===== src/rtl/const_div_serial.sv =====
// Digit-serial unsigned divider by a compile-time constant: CHUNK operand bits per clock,
// MSB chunk first, each step a {remainder, chunk} / DIVISOR table lookup.
module const_div_serial #(
  parameter int WIDTH   = 24,
  parameter int DIVISOR = 47,
  parameter int CHUNK   = 6
) (
  input  logic                         clk,
  input  logic                         rst_n,
  input  logic                         in_valid,
  output logic                         in_ready,
  input  logic [WIDTH-1:0]             in_x,
  output logic                         out_valid,
  input  logic                         out_ready,
  output logic [WIDTH-1:0]             out_q,
  output logic [$clog2(DIVISOR)-1:0]   out_r
);

  localparam int RW    = $clog2(DIVISOR);
  localparam int STEPS = WIDTH / CHUNK;
  localparam int CW    = (STEPS > 1) ? $clog2(STEPS) : 1;
  localparam int VW    = RW + CHUNK;
  localparam logic [VW-1:0] DIV_V = VW'(DIVISOR);

  if (((WIDTH % CHUNK) != 0) || (DIVISOR < 2) ||
      ((WIDTH < 31) && (DIVISOR >= (1 << WIDTH)))) begin : g_param_err
    $error("const_div_serial: illegal WIDTH/DIVISOR/CHUNK combination");
  end

  typedef enum logic [1:0] {
    S_IDLE = 2'd0,
    S_BUSY = 2'd1,
    S_DONE = 2'd2
  } state_t;

  state_t            r_state;
  state_t            w_state_nxt;
  logic [WIDTH-1:0]  r_x;
  logic [WIDTH-1:0]  r_acc;
  logic [RW-1:0]     r_rem;
  logic [CW-1:0]     r_cnt;
  logic [WIDTH-1:0]  r_q;
  logic [RW-1:0]     r_r;

  logic [VW-1:0]     w_v;
  logic [CHUNK-1:0]  w_q_chunk;
  logic [RW-1:0]     w_rem_nxt;
  logic [WIDTH-1:0]  w_acc_nxt;
  logic              w_last;

  // One division step; rem < DIVISOR keeps the quotient chunk within CHUNK bits.
  assign w_v       = {r_rem, r_x[WIDTH-1 -: CHUNK]};
  assign w_q_chunk = CHUNK'(w_v / DIV_V);
  assign w_rem_nxt = RW'(w_v % DIV_V);
  assign w_acc_nxt = (r_acc << CHUNK) | WIDTH'(w_q_chunk);
  assign w_last    = (r_cnt == CW'(STEPS - 1));

  always_ff @(posedge clk) begin
    if (!rst_n) begin
      r_state <= S_IDLE;
    end else begin
      r_state <= w_state_nxt;
    end
  end

  always_comb begin
    w_state_nxt = r_state;
    case (r_state)
      S_IDLE: begin
        if (in_valid) w_state_nxt = S_BUSY;
        else          w_state_nxt = S_IDLE;
      end
      S_BUSY: begin
        if (w_last) w_state_nxt = S_DONE;
        else        w_state_nxt = S_BUSY;
      end
      S_DONE: begin
        if (out_ready) w_state_nxt = S_IDLE;
        else           w_state_nxt = S_DONE;
      end
      default: w_state_nxt = S_IDLE;
    endcase
  end

  // Results are published only on the final step, so partial quotients never reach out_q.
  always_ff @(posedge clk) begin
    if (!rst_n) begin
      r_x   <= '0;
      r_acc <= '0;
      r_rem <= '0;
      r_cnt <= '0;
      r_q   <= '0;
      r_r   <= '0;
    end else begin
      case (r_state)
        S_IDLE: begin
          if (in_valid) begin
            r_x   <= in_x;
            r_rem <= '0;
            r_cnt <= '0;
          end
        end
        S_BUSY: begin
          r_x   <= r_x << CHUNK;
          r_rem <= w_rem_nxt;
          r_acc <= w_acc_nxt;
          r_cnt <= r_cnt + CW'(1);
          if (w_last) begin
            r_q <= w_acc_nxt;
            r_r <= w_rem_nxt;
          end
        end
        default: begin
        end
      endcase
    end
  end

  assign in_ready  = rst_n && (r_state == S_IDLE);
  assign out_valid = (r_state == S_DONE);
  assign out_q     = r_q;
  assign out_r     = r_r;

endmodule


===== config.mk =====
export PLATFORM = asap7
export DESIGN_NAME = const_div_serial
export DESIGN_NICKNAME = d
export VERILOG_FILES = /design/src/rtl/const_div_serial.sv
export SDC_FILE = /design/constraint.sdc
export NUM_CORES = 1
export LEC_CHECK = 0
export BUFFER_PORTS_ARGS = -buffer_cell BUFx2_ASAP7_75t_R
export CAP_MARGIN = 5
export CORE_UTILIZATION = 55
export CORNER = BC
export CTS_BUF_LIST = BUFx8_ASAP7_75t_R
export DETAILED_ROUTE_END_ITERATION = 8
export GPL_TIMING_DRIVEN = 0
export PLACE_DENSITY = 0.86
export SYNTH_ARGS = -nofsm -noshare
export SYNTH_HDL_FRONTEND = slang
export SYNTH_SLANG_ARGS = --single-unit

===== constraint.sdc =====
# times in ps, capacitances in fF
create_clock -name clk -period 530 [get_ports clk]
set_input_delay 0 -clock clk [delete_from_list [all_inputs] [get_ports clk]]
set_output_delay 0 -clock clk [all_outputs]
set_load 2 [all_outputs]

==> impl_metrics.yaml, run 1 <==
final_layout:
  final_util_pct: 68.8
  mostFrequentLayoutCells: "BUFx2, DFFHQNx1, INVx1"
  final_area_sq_um: 89.7
  nets: 761
  final_common_cell: "BUFx2"
  drive_gt1_share_pct: 48.1
  antennaDiodeCount: 0
  syn_to_final_growth_pct: 21.7
  nFillCells: 617
clock_tree:
  insertion_delay_ps: 41
  root_buffer: "BUFx8"
  path_clk_slew_ps: 14
  cts_tree: "built"
  clock-sinks: 82
  cts_made_buffers: 9
  cts_max_level: 3
  cts.path.max_buffers: 2
placement:
  dp_slack_ps: -23.9
  place_congestion: 0.544
  portBuffers: 59
  dp_hpwl_um: 1150
  placed_area_sq_um: 80.5
detailed_routing:
  ant_nets: 0
  m4_length_um: 187
  post_drt_wl_per_cell_um: 1.97
  routed_via_density: 7.42
  drtPass1Iterations: 4
  route.detailed.drc: 0
  wirelength_um: 1620
  vias: 6102
  drt-m2-wl_um: 548
  wl_m3_um: 860
  detail_route.iter0.violations: 155
min_path:
  hp-class: "in -> reg"
logic_synthesis:
  yosysSeqAreaShare_pct: 32.4
  ys_warn_count: 1
  synth_fp_nets: 611
  yosysTopAreaCell: "DFFHQNx1"
  synth_cell_types: 44
  ys.flop_type: "DFFHQNx1"
  syn_area_per_cell_sq_um: 0.126
  ys_ff_latch: 82
  async_reset_ff_share_pct: 0
  synth_top_area_share_pct: 32.4
  synth_area_leaders: "DFFHQNx1, OA211x2, NAND2x1"
  syn-cell-area_sq_um: 73.7
  synthCells: 583
pwr:
  p_comb_share_pct: 49.5
  ir_drop_uv: 2800
  seq_power_share_pct: 29.8
  p_int_uw: 568
  p_leak_nw: 60.0
  p_per_area_nw_per_um2: 9910
  clkPwrFrac_pct: 20.7
  power_switching_uw: 321
  sw_frac_of_total_pct: 36.1
floorplan:
  die_x_um: 13.6
  pin_count: 60
  die_area_sq_um: 184
  num_rows: 42
  start_util_pct: 56.5
  fp.dieH_um: 13.6
  design.core.area_sq_um: 130
sta:
  rsz0062_at_grt: "true"
  worst_pin_slew_ps: 74.2
  finalSetupViolCount: 0
  slew_viol_final: 0
  max_freq_mhz: 1890
  final.setup.worst_slack_ps: 1.17
  finClkSkew_ps: 2.86
  finalCritPeriodShare_pct: 99.8
  hold_viol: 0
  final.min_clock_period_ps: 529
  maxSlewHeadroom_pct: 76.8
job:
  drv_cap: 0
setup_path:
  critPathLaunchType: "flop"
  worstSetupEndpointType: "flop"
  critPathMaxFanout: 7
  path_class: "reg -> reg"
  cp.arrival_ps: 562
  cp.required_ps: 563
grt:
  grt_pass1_vias: 5378
  groute.usage.overall_pct: 10.4
  grt_max_degree: 15
  grt_overflow: 0
  grt_pass1_wl_um: 2480
status:
  status: "complete, no violations"
-- power groups by stage --
| stage | registers [mW] | logic, mW | clock network [mW] |
|---|---|---|---|
| after floorplan | 0.270 | 0.327 | 0 |
| after global placement | 0.272 | 0.361 | 0 |
| after detailed placement | 0.272 | 0.367 | 0 |
| after CTS | 0.265 | 0.394 | 0.183 |
| after global routing | 0.266 | 0.453 | 0.191 |
| final | 0.265 | 0.440 | 0.184 |
-- per-layer routing --
| layer | share of wire [%] | track usage [%] |
|---|---|---|
| M5 | 1.7 | 1.75 |
| M4 | 12 | 3.27 |
| M7 | 0 | 0 |
| M2 | 34 | 22.5 |
| M3 | 53 | 22.7 |
| M6 | 0 | 0 |
-- cell type report --
class	instances	area, sq um	area share [%]
well taps	84	2.45	2.73
flip-flops and latches	82	23.9	26.7
multi-input cells	389	43.8	48.9
clock inverters	6	0.510	0.569
clock buffers	10	1.75	1.95
repair buffers	140	10.9	12.2
plain buffers	39	3.16	3.53
inverters	72	3.16	3.53
-- registers in the layout, indices dropped and copies added, names as in the netlist --
name	flops
r_acc	18
r_state	2
out_q	24
r_x	24
r_rem	6
r_cnt	2
out_r	6
-- what timing repair did --
item / in CTS / in global routing
pin swaps: 7 / 37
gates resized for setup: 7 / 4
endpoints found under the setup margin: 8 / 9
hold buffers: 40 / 1
setup buffers: 8 / 32
hold endpoints to repair: 27 / 1
-- cell families (layout without fill, tap and decap cells) --
group	count (synthesis)	after routing	share of synthesized area, %
compound gates	190	190	32.6
simple gates	183	183	22.7
buf+inv	112	267	8.70
flops	82	82	32.4
xor+xnor	15	15	3.30
fa+ha+maj	1	1	0.178
-- synth_stat cells (4+ instances only) --
cell type,instances
AO221x1,4
OA21x2,14
OR2x2,5
OAI21x1,7
BUFx2,33
AO21x1,30
BUFx6f,4
XNOR2x2,12
AOI211x1,23
OR4x1,8
NOR2x1,8
DFFHQNx1,82
AND3x1,25
OA211x2,67
OR3x1,30
AO22x1,9
AND4x1,5
AOI21x1,7
NAND2x1,61
AO211x2,4
INVx1,71
AOI22x1,4
OAI22x1,4
AO22x2,4
AND2x2,29
-- critical path, cell delays in order, from the launching register on --
cell and delay, ps:
DFFHQNx1 39, BUFx6f 18, OR4x1 35, BUFx3 17, AND3x4 20, AO21x1 19, OA22x2 21, AO21x1 19
AO22x2 28, AND3x4 21, AO221x1 22, BUFx6f 16, XNOR2x1 23, OR4x1 32, AO31x2 19, AND2x2 14
OR5x1 38, NAND2x1 17, OA31x2 31, AO22x2 26, XNOR2x2 23, OA21x2 15
-- stage by stage --
stage,hold WS [ps],TNS [ps],power (mW),cells
6_report,1.53,0,0.889,822
5_1_grt,0.805,-40.1,0.909,822
3_5_place_dp,26.4,-169,0.639,726
3_3_place_gp,26.1,-104,0.633,726
2_1_floorplan,14.4,0,0.597,583
4_1_cts,0.0864,0,0.842,790
-- final timing paths --
path	from	endpoint	slack, ps	cells after the start
hold reg to reg	r_x[13]$_SDFFE_PN0P_	r_x[13]$_SDFFE_PN0P_	40	1
setup reg to reg	r_rem[0]$_SDFFE_PN0P_	out_r[2]$_SDFFE_PN0P_	1	21
hold / removal	in_x[22]	r_x[22]$_SDFFE_PN0P_	2	5
setup / recovery	r_rem[0]$_SDFFE_PN0P_	out_r[2]$_SDFFE_PN0P_	1	21
No activity file was read; power rests on OpenSTA's default activity.
==> run 2: changes to the inputs <==
Settings changed: CORE_ASPECT_RATIO set to 1.1, CORE_UTILIZATION 55 to 50, PLACE_DENSITY 0.86 to 0.8.
==> impl_metrics.yaml, run 2 (same netlist as run 1, synthesis figures left out) <==
grt:
  grt_overflow: 0
  groute.usage.overall_pct: 9.46
  grt_pass1_vias: 5385
  grt_pass1_wl_um: 2480
  grt_max_degree: 14
sta:
  finClkSkew_ps: 3.26
  final.min_clock_period_ps: 524
  finalSetupViolCount: 0
  finalCritPeriodShare_pct: 98.8
  rsz0062_at_grt: "true"
  max_freq_mhz: 1910
  hold_viol: 0
  slew_viol_final: 0
  worst_pin_slew_ps: 77.5
  maxSlewHeadroom_pct: 75.8
setup_path:
  slowest_delay_ps: 45
  path_cells: "BUFx6f > OA31x2 > OAI21x1 > AO221x1 > XOR2x2 > AO21x2 > AO22x2 > AND3x4 > AO221x1 > BUFx6f > AO22x2 > OA211x2 > AO21x2 > AND2x2 > OR5x1 > NAND2x1 > OA31x2 > AO22x2 > XNOR2x2 > OA21x2"
  path_class: "reg -> reg"
  worstSetupEndpointType: "flop"
  cp.required_ps: 569
  crit_family: "compound AO/OA/AOI/OAI gates"
  crit_top_cell: "AO22x2"
  cp_slowest_cell: "DFFHQNx1"
  cp.arrival_ps: 562
  crit_buf_inv: 2
  critPathMaxFanout: 10
  critPathLaunchType: "flop"
placement:
  dp_hpwl_um: 1130
  portBuffers: 59
  place_congestion: 0.576
  placed_area_sq_um: 80.7
pwr:
  clkPwrFrac_pct: 20.5
  p_comb_share_pct: 48.7
  p_int_uw: 551
  ir_drop_uv: 2950
  p_leak_nw: 59.3
  power_switching_uw: 307
  sw_frac_of_total_pct: 35.8
  seq_power_share_pct: 30.9
  p_per_area_nw_per_um2: 9660
detailed_routing:
  drtPass1Iterations: 4
  vias: 5873
  ant_nets: 0
  post_drt_wl_per_cell_um: 1.89
  m4_length_um: 140
  route.detailed.drc: 0
  routed_via_density: 7.20
  detail_route.iter0.violations: 149
  drt-m2-wl_um: 563
  wirelength_um: 1550
  wl_m3_um: 797
floorplan:
  pin_count: 60
  die_area_sq_um: 200
  die_x_um: 13.6
  start_util_pct: 51.6
  num_rows: 46
  design.core.area_sq_um: 143
  fp.dieH_um: 14.7
final_layout:
  final_area_sq_um: 88.9
  nets: 748
  antennaDiodeCount: 0
  final_util_pct: 62.2
  syn_to_final_growth_pct: 20.5
  drive_gt1_share_pct: 47.0
  nFillCells: 709
  mostFrequentLayoutCells: "BUFx2, DFFHQNx1, INVx1"
  final_common_cell: "BUFx2"
clock_tree:
  root_buffer: "BUFx8"
  cts_made_buffers: 9
  cts.path.max_buffers: 2
  cts_max_level: 3
  path_clk_slew_ps: 13
  insertion_delay_ps: 41
  clock-sinks: 82
  cts_tree: "built"
min_path:
  hp-class: "in -> reg"
job:
  drv_cap: 0
status:
  status: "complete, no violations"
[run 2: cell types whose count changed in the layout (fill, tap and decap cells not counted), sizes merged]
| cell | delta |
|---|---|
| INV | -1 |
| BUF | -13 |
[run 2: path summary, 6_finish.rpt]
kind	to	slack, ps	startpoint	depth (start not counted)
worst max-delay path	out_r[2]$_SDFFE_PN0P_	6	r_rem[1]$_SDFFE_PN0P_	20
worst min-delay path	r_state[1]$_SDFF_PN0_	1	out_ready	4
worst max register to register	out_r[2]$_SDFFE_PN0P_	6	r_rem[1]$_SDFFE_PN0P_	20
worst min register to register	r_x[15]$_SDFFE_PN0P_	40	r_x[15]$_SDFFE_PN0P_	1
[run 2: worst register-to-register path, stage by stage, from the launching register on]
cell	delay, ps
DFFHQNx1	45
BUFx6f	19
OA31x2	27
OAI21x1	13
AO221x1	26
XOR2x2	28
AO21x2	28
AO22x2	25
AND3x4	23
AO221x1	22
BUFx6f	16
AO22x2	26
OA211x2	27
AO21x2	24
AND2x2	17
OR5x1	38
NAND2x1	17
OA31x2	30
AO22x2	26
XNOR2x2	27
OA21x2	16
[run 2: power groups by stage]
stage	Sequential [mW]	Clock [mW]	Combinational (mW)
2_1_floorplan	0.270	0	0.327
3_3_place_gp	0.272	0	0.361
3_5_place_dp	0.272	0	0.366
4_1_cts	0.265	0.176	0.382
5_1_grt	0.265	0.183	0.433
6_report	0.265	0.176	0.418
[run 2: per-stage QoR]
step | cells | setup slack, ps | hold WS, ps | total power, mW | TNS (ps)
final | 816 | 6.15 | 1.04 | 0.858 | 0
after global placement | 734 | -18.1 | 26.1 | 0.633 | -118
after CTS | 786 | 0.498 | 0.894 | 0.823 | 0
after floorplan | 583 | 12.7 | 14.4 | 0.597 | 0
after global routing | 816 | -5.93 | 0.185 | 0.881 | -20.0
after detailed placement | 734 | -26.7 | 26.3 | 0.638 | -187
[run 2: final cells by class]
| type | instances | area, sq um | area share [%] |
|---|---|---|---|
| multi-input cells | 389 | 43.9 | 49.5 |
| flip-flops and latches | 82 | 23.9 | 26.9 |
| repair buffers | 127 | 9.84 | 11.1 |
| plain buffers | 39 | 3.18 | 3.58 |
| inverters | 72 | 3.16 | 3.56 |
| well taps | 92 | 2.68 | 3.02 |
| clock buffers | 10 | 1.75 | 1.97 |
| clock inverters | 5 | 0.379 | 0.427 |
[run 2: timing repair]
action	in CTS	in global routing
gates resized for setup	7	5
endpoints found under the hold margin	27	0
setup endpoints to repair	9	9
pin swaps	8	35
hold buffers	32	0
setup buffers	5	31
[run 2: metal layers]
metal	vias to the layer above	track usage, %	part of all wire [%]
M2	3142	20.8	36
M7	-	0	0
M6	0	0	0
M1	2338	-	-
M4	43	2.23	9.1
M5	0	2.59	2.8
M3	350	20.1	52
==> run 3: changes to the inputs <==
Settings changed: ABC_AREA set to 1, PLACE_DENSITY 0.8 to 0.79, SLEW_MARGIN set to 20.
==> impl_metrics.yaml, run 3 <==
floorplan:
  start_util_pct: 50.9
  fp.dieH_um: 15.4
  pin_count: 60
  design.core.area_sq_um: 161
  die_area_sq_um: 219
  die_x_um: 14.2
  num_rows: 49
setup_path:
  crit_top_cell: "NAND2x1"
  cp_slowest_cell: "DFFHQNx1"
  worstSetupEndpointType: "flop"
  crit_family: "simple AND/OR/NAND/NOR gates"
  critPathMaxFanout: 7
  slowest_delay_ps: 48
  cp.required_ps: 565
  reg2reg_depth: 38
  path_class: "reg -> reg"
  crit_buf_inv: 7
  cp.depth: 38
  cp.arrival_ps: 652
  critPathLaunchType: "flop"
placement:
  portBuffers: 58
  place_congestion: 0.549
  dp_hpwl_um: 1210
  placed_area_sq_um: 89.1
  dp_slack_ps: -184
clock_tree:
  root_buffer: "BUFx8"
  path_clk_slew_ps: 13
  cts.path.max_buffers: 2
  clock-sinks: 82
  cts_tree: "built"
  insertion_delay_ps: 41
  cts_max_level: 3
  cts_made_buffers: 9
logic_synthesis:
  syn-cell-area_sq_um: 81.9
  synth_cell_types: 28
  synth_fp_nets: 718
  yosysTopAreaCell: "DFFHQNx1"
  synth.top_cells.by_count: "INVx1, DFFHQNx1, OA21x2"
  async_reset_ff_share_pct: 0
  syn_area_per_cell_sq_um: 0.119
  yosysSeqAreaShare_pct: 29.2
  ys_ff_latch: 82
  synthCells: 690
  synth_most_common_cell: "INVx1"
  synth_top_area_share_pct: 29.2
  ys.flop_type: "DFFHQNx1"
  synth_area_leaders: "DFFHQNx1, OA21x2, AOI21x1"
  ys_warn_count: 1
sta:
  max_freq_mhz: 1620
  slew_viol_final: 0
  worst_pin_slew_ps: 60.2
  rsz0062_at_grt: "true"
  holdWs_ps: 4.18
  final.setup.worst_slack_ps: -87.3
  maxSlewHeadroom_pct: 81.2
  finClkSkew_ps: 2.53
  hold_viol: 0
  finalCritPeriodShare_pct: 116
  final.min_clock_period_ps: 617
  finalSetupViolCount: 14
pwr:
  power_mw: 1.79
  ir_drop_uv: 6640
  p_leak_nw: 71.2
  p_per_area_nw_per_um2: 17200
grt:
  groute.usage.overall_pct: 9.64
  grt_pass1_wl_um: 2810
  grt_max_degree: 14
  grt_pass1_vias: 6161
  grt_overflow: 0
detailed_routing:
  route.detailed.drc: 0
  drtPass1Iterations: 4
  wirelength_um: 1710
  routed_via_density: 6.47
  detail_route.iter0.violations: 76
  vias: 6421
  post_drt_wl_per_cell_um: 1.73
  ant_nets: 0
final_layout:
  final_area_sq_um: 104
  final_common_cell: "BUFx2"
  drive_gt1_share_pct: 46.4
  mostFrequentLayoutCells: "BUFx2, INVx1, BUFx3"
  syn_to_final_growth_pct: 27.3
  antennaDiodeCount: 0
  final_util_pct: 64.9
  nets: 918
min_path:
  hp-class: "in -> reg"
  whs_path_depth: 5
status:
  status: "finished with violations"
  failed_checks: "negative setup slack"
job:
  drv_cap: 0
[run 3: final cells by class]
cell class	instances	area (sq um)
clock inverters	4	0.321
repair buffers	189	15.8
multi-input cells	453	51.4
clock buffers	11	1.92
well taps	98	2.86
plain buffers	30	2.27
fillers	763	56.5
inverters	125	5.72
flip-flops and latches	82	23.9
[run 3: final timing paths]
check	to	slack, ps	start
worst min register to register	r_acc[0]$_SDFFE_PN0P_	37	r_acc[0]$_SDFFE_PN0P_
worst max-delay path	r_rem[1]$_SDFFE_PN0P_	-87	r_rem[2]$_SDFFE_PN0P_
worst max register to register	r_rem[1]$_SDFFE_PN0P_	-87	r_rem[2]$_SDFFE_PN0P_
worst min-delay path	r_x[20]$_SDFFE_PN0P_	4	in_x[20]
[run 3: what timing repair did]
item,4_1_cts,5_1_grt
pin swaps,80,33
setup endpoints to repair,18,16
setup buffers,77,21
gates resized for setup,25,1
endpoints found under the hold margin,29,0
hold buffers,33,0
gates cloned,0,0
[run 3: per-stage QoR]
stage | std cells | TNS (ps)
finish | 992 | -1146
detailed placement | 846 | -2688
CTS | 971 | -992
global route | 992 | -1416
floorplan | 690 | -1669
global placement | 846 | -2479
[run 3: where the power goes]
group | internal, mW | leakage [nW] | total (mW) | switching [mW]
Clock | 0.0977 | 1.90 | 0.183 | 0.0852
Combinational | 0.576 | 55.9 | 1.34 | 0.760
Sequential | 0.260 | 13.5 | 0.269 | 0.00893
Total | 0.934 | 71.2 | 1.79 | 0.854
[run 3: logic make-up after synthesis]
group | synth area share (%)
and+or+nand+nor | 22.2
DFF | 29.2
buffers and inverters | 9.55
xor gates and xnor gates | 5.29
AOI/OAI and AO/OA | 33.8
[run 3: layer usage]
layer / track usage [%] / wire [um] / up-vias
M1: - / - / 2640
M2: 21.6 / 622 / 3472
M3: 20.9 / 933 / 267
M4: 2.09 / 123 / 42
M5: 1.78 / 34 / 0
M6: 0 / 0 / 0
M7: 0 / 0 / -
[run 3: worst min-delay path: stages]
cell and delay [ps]:
BUFx2 11, BUFx2 13, NAND2x1 7, OA211x2 17, AOI211x1 7
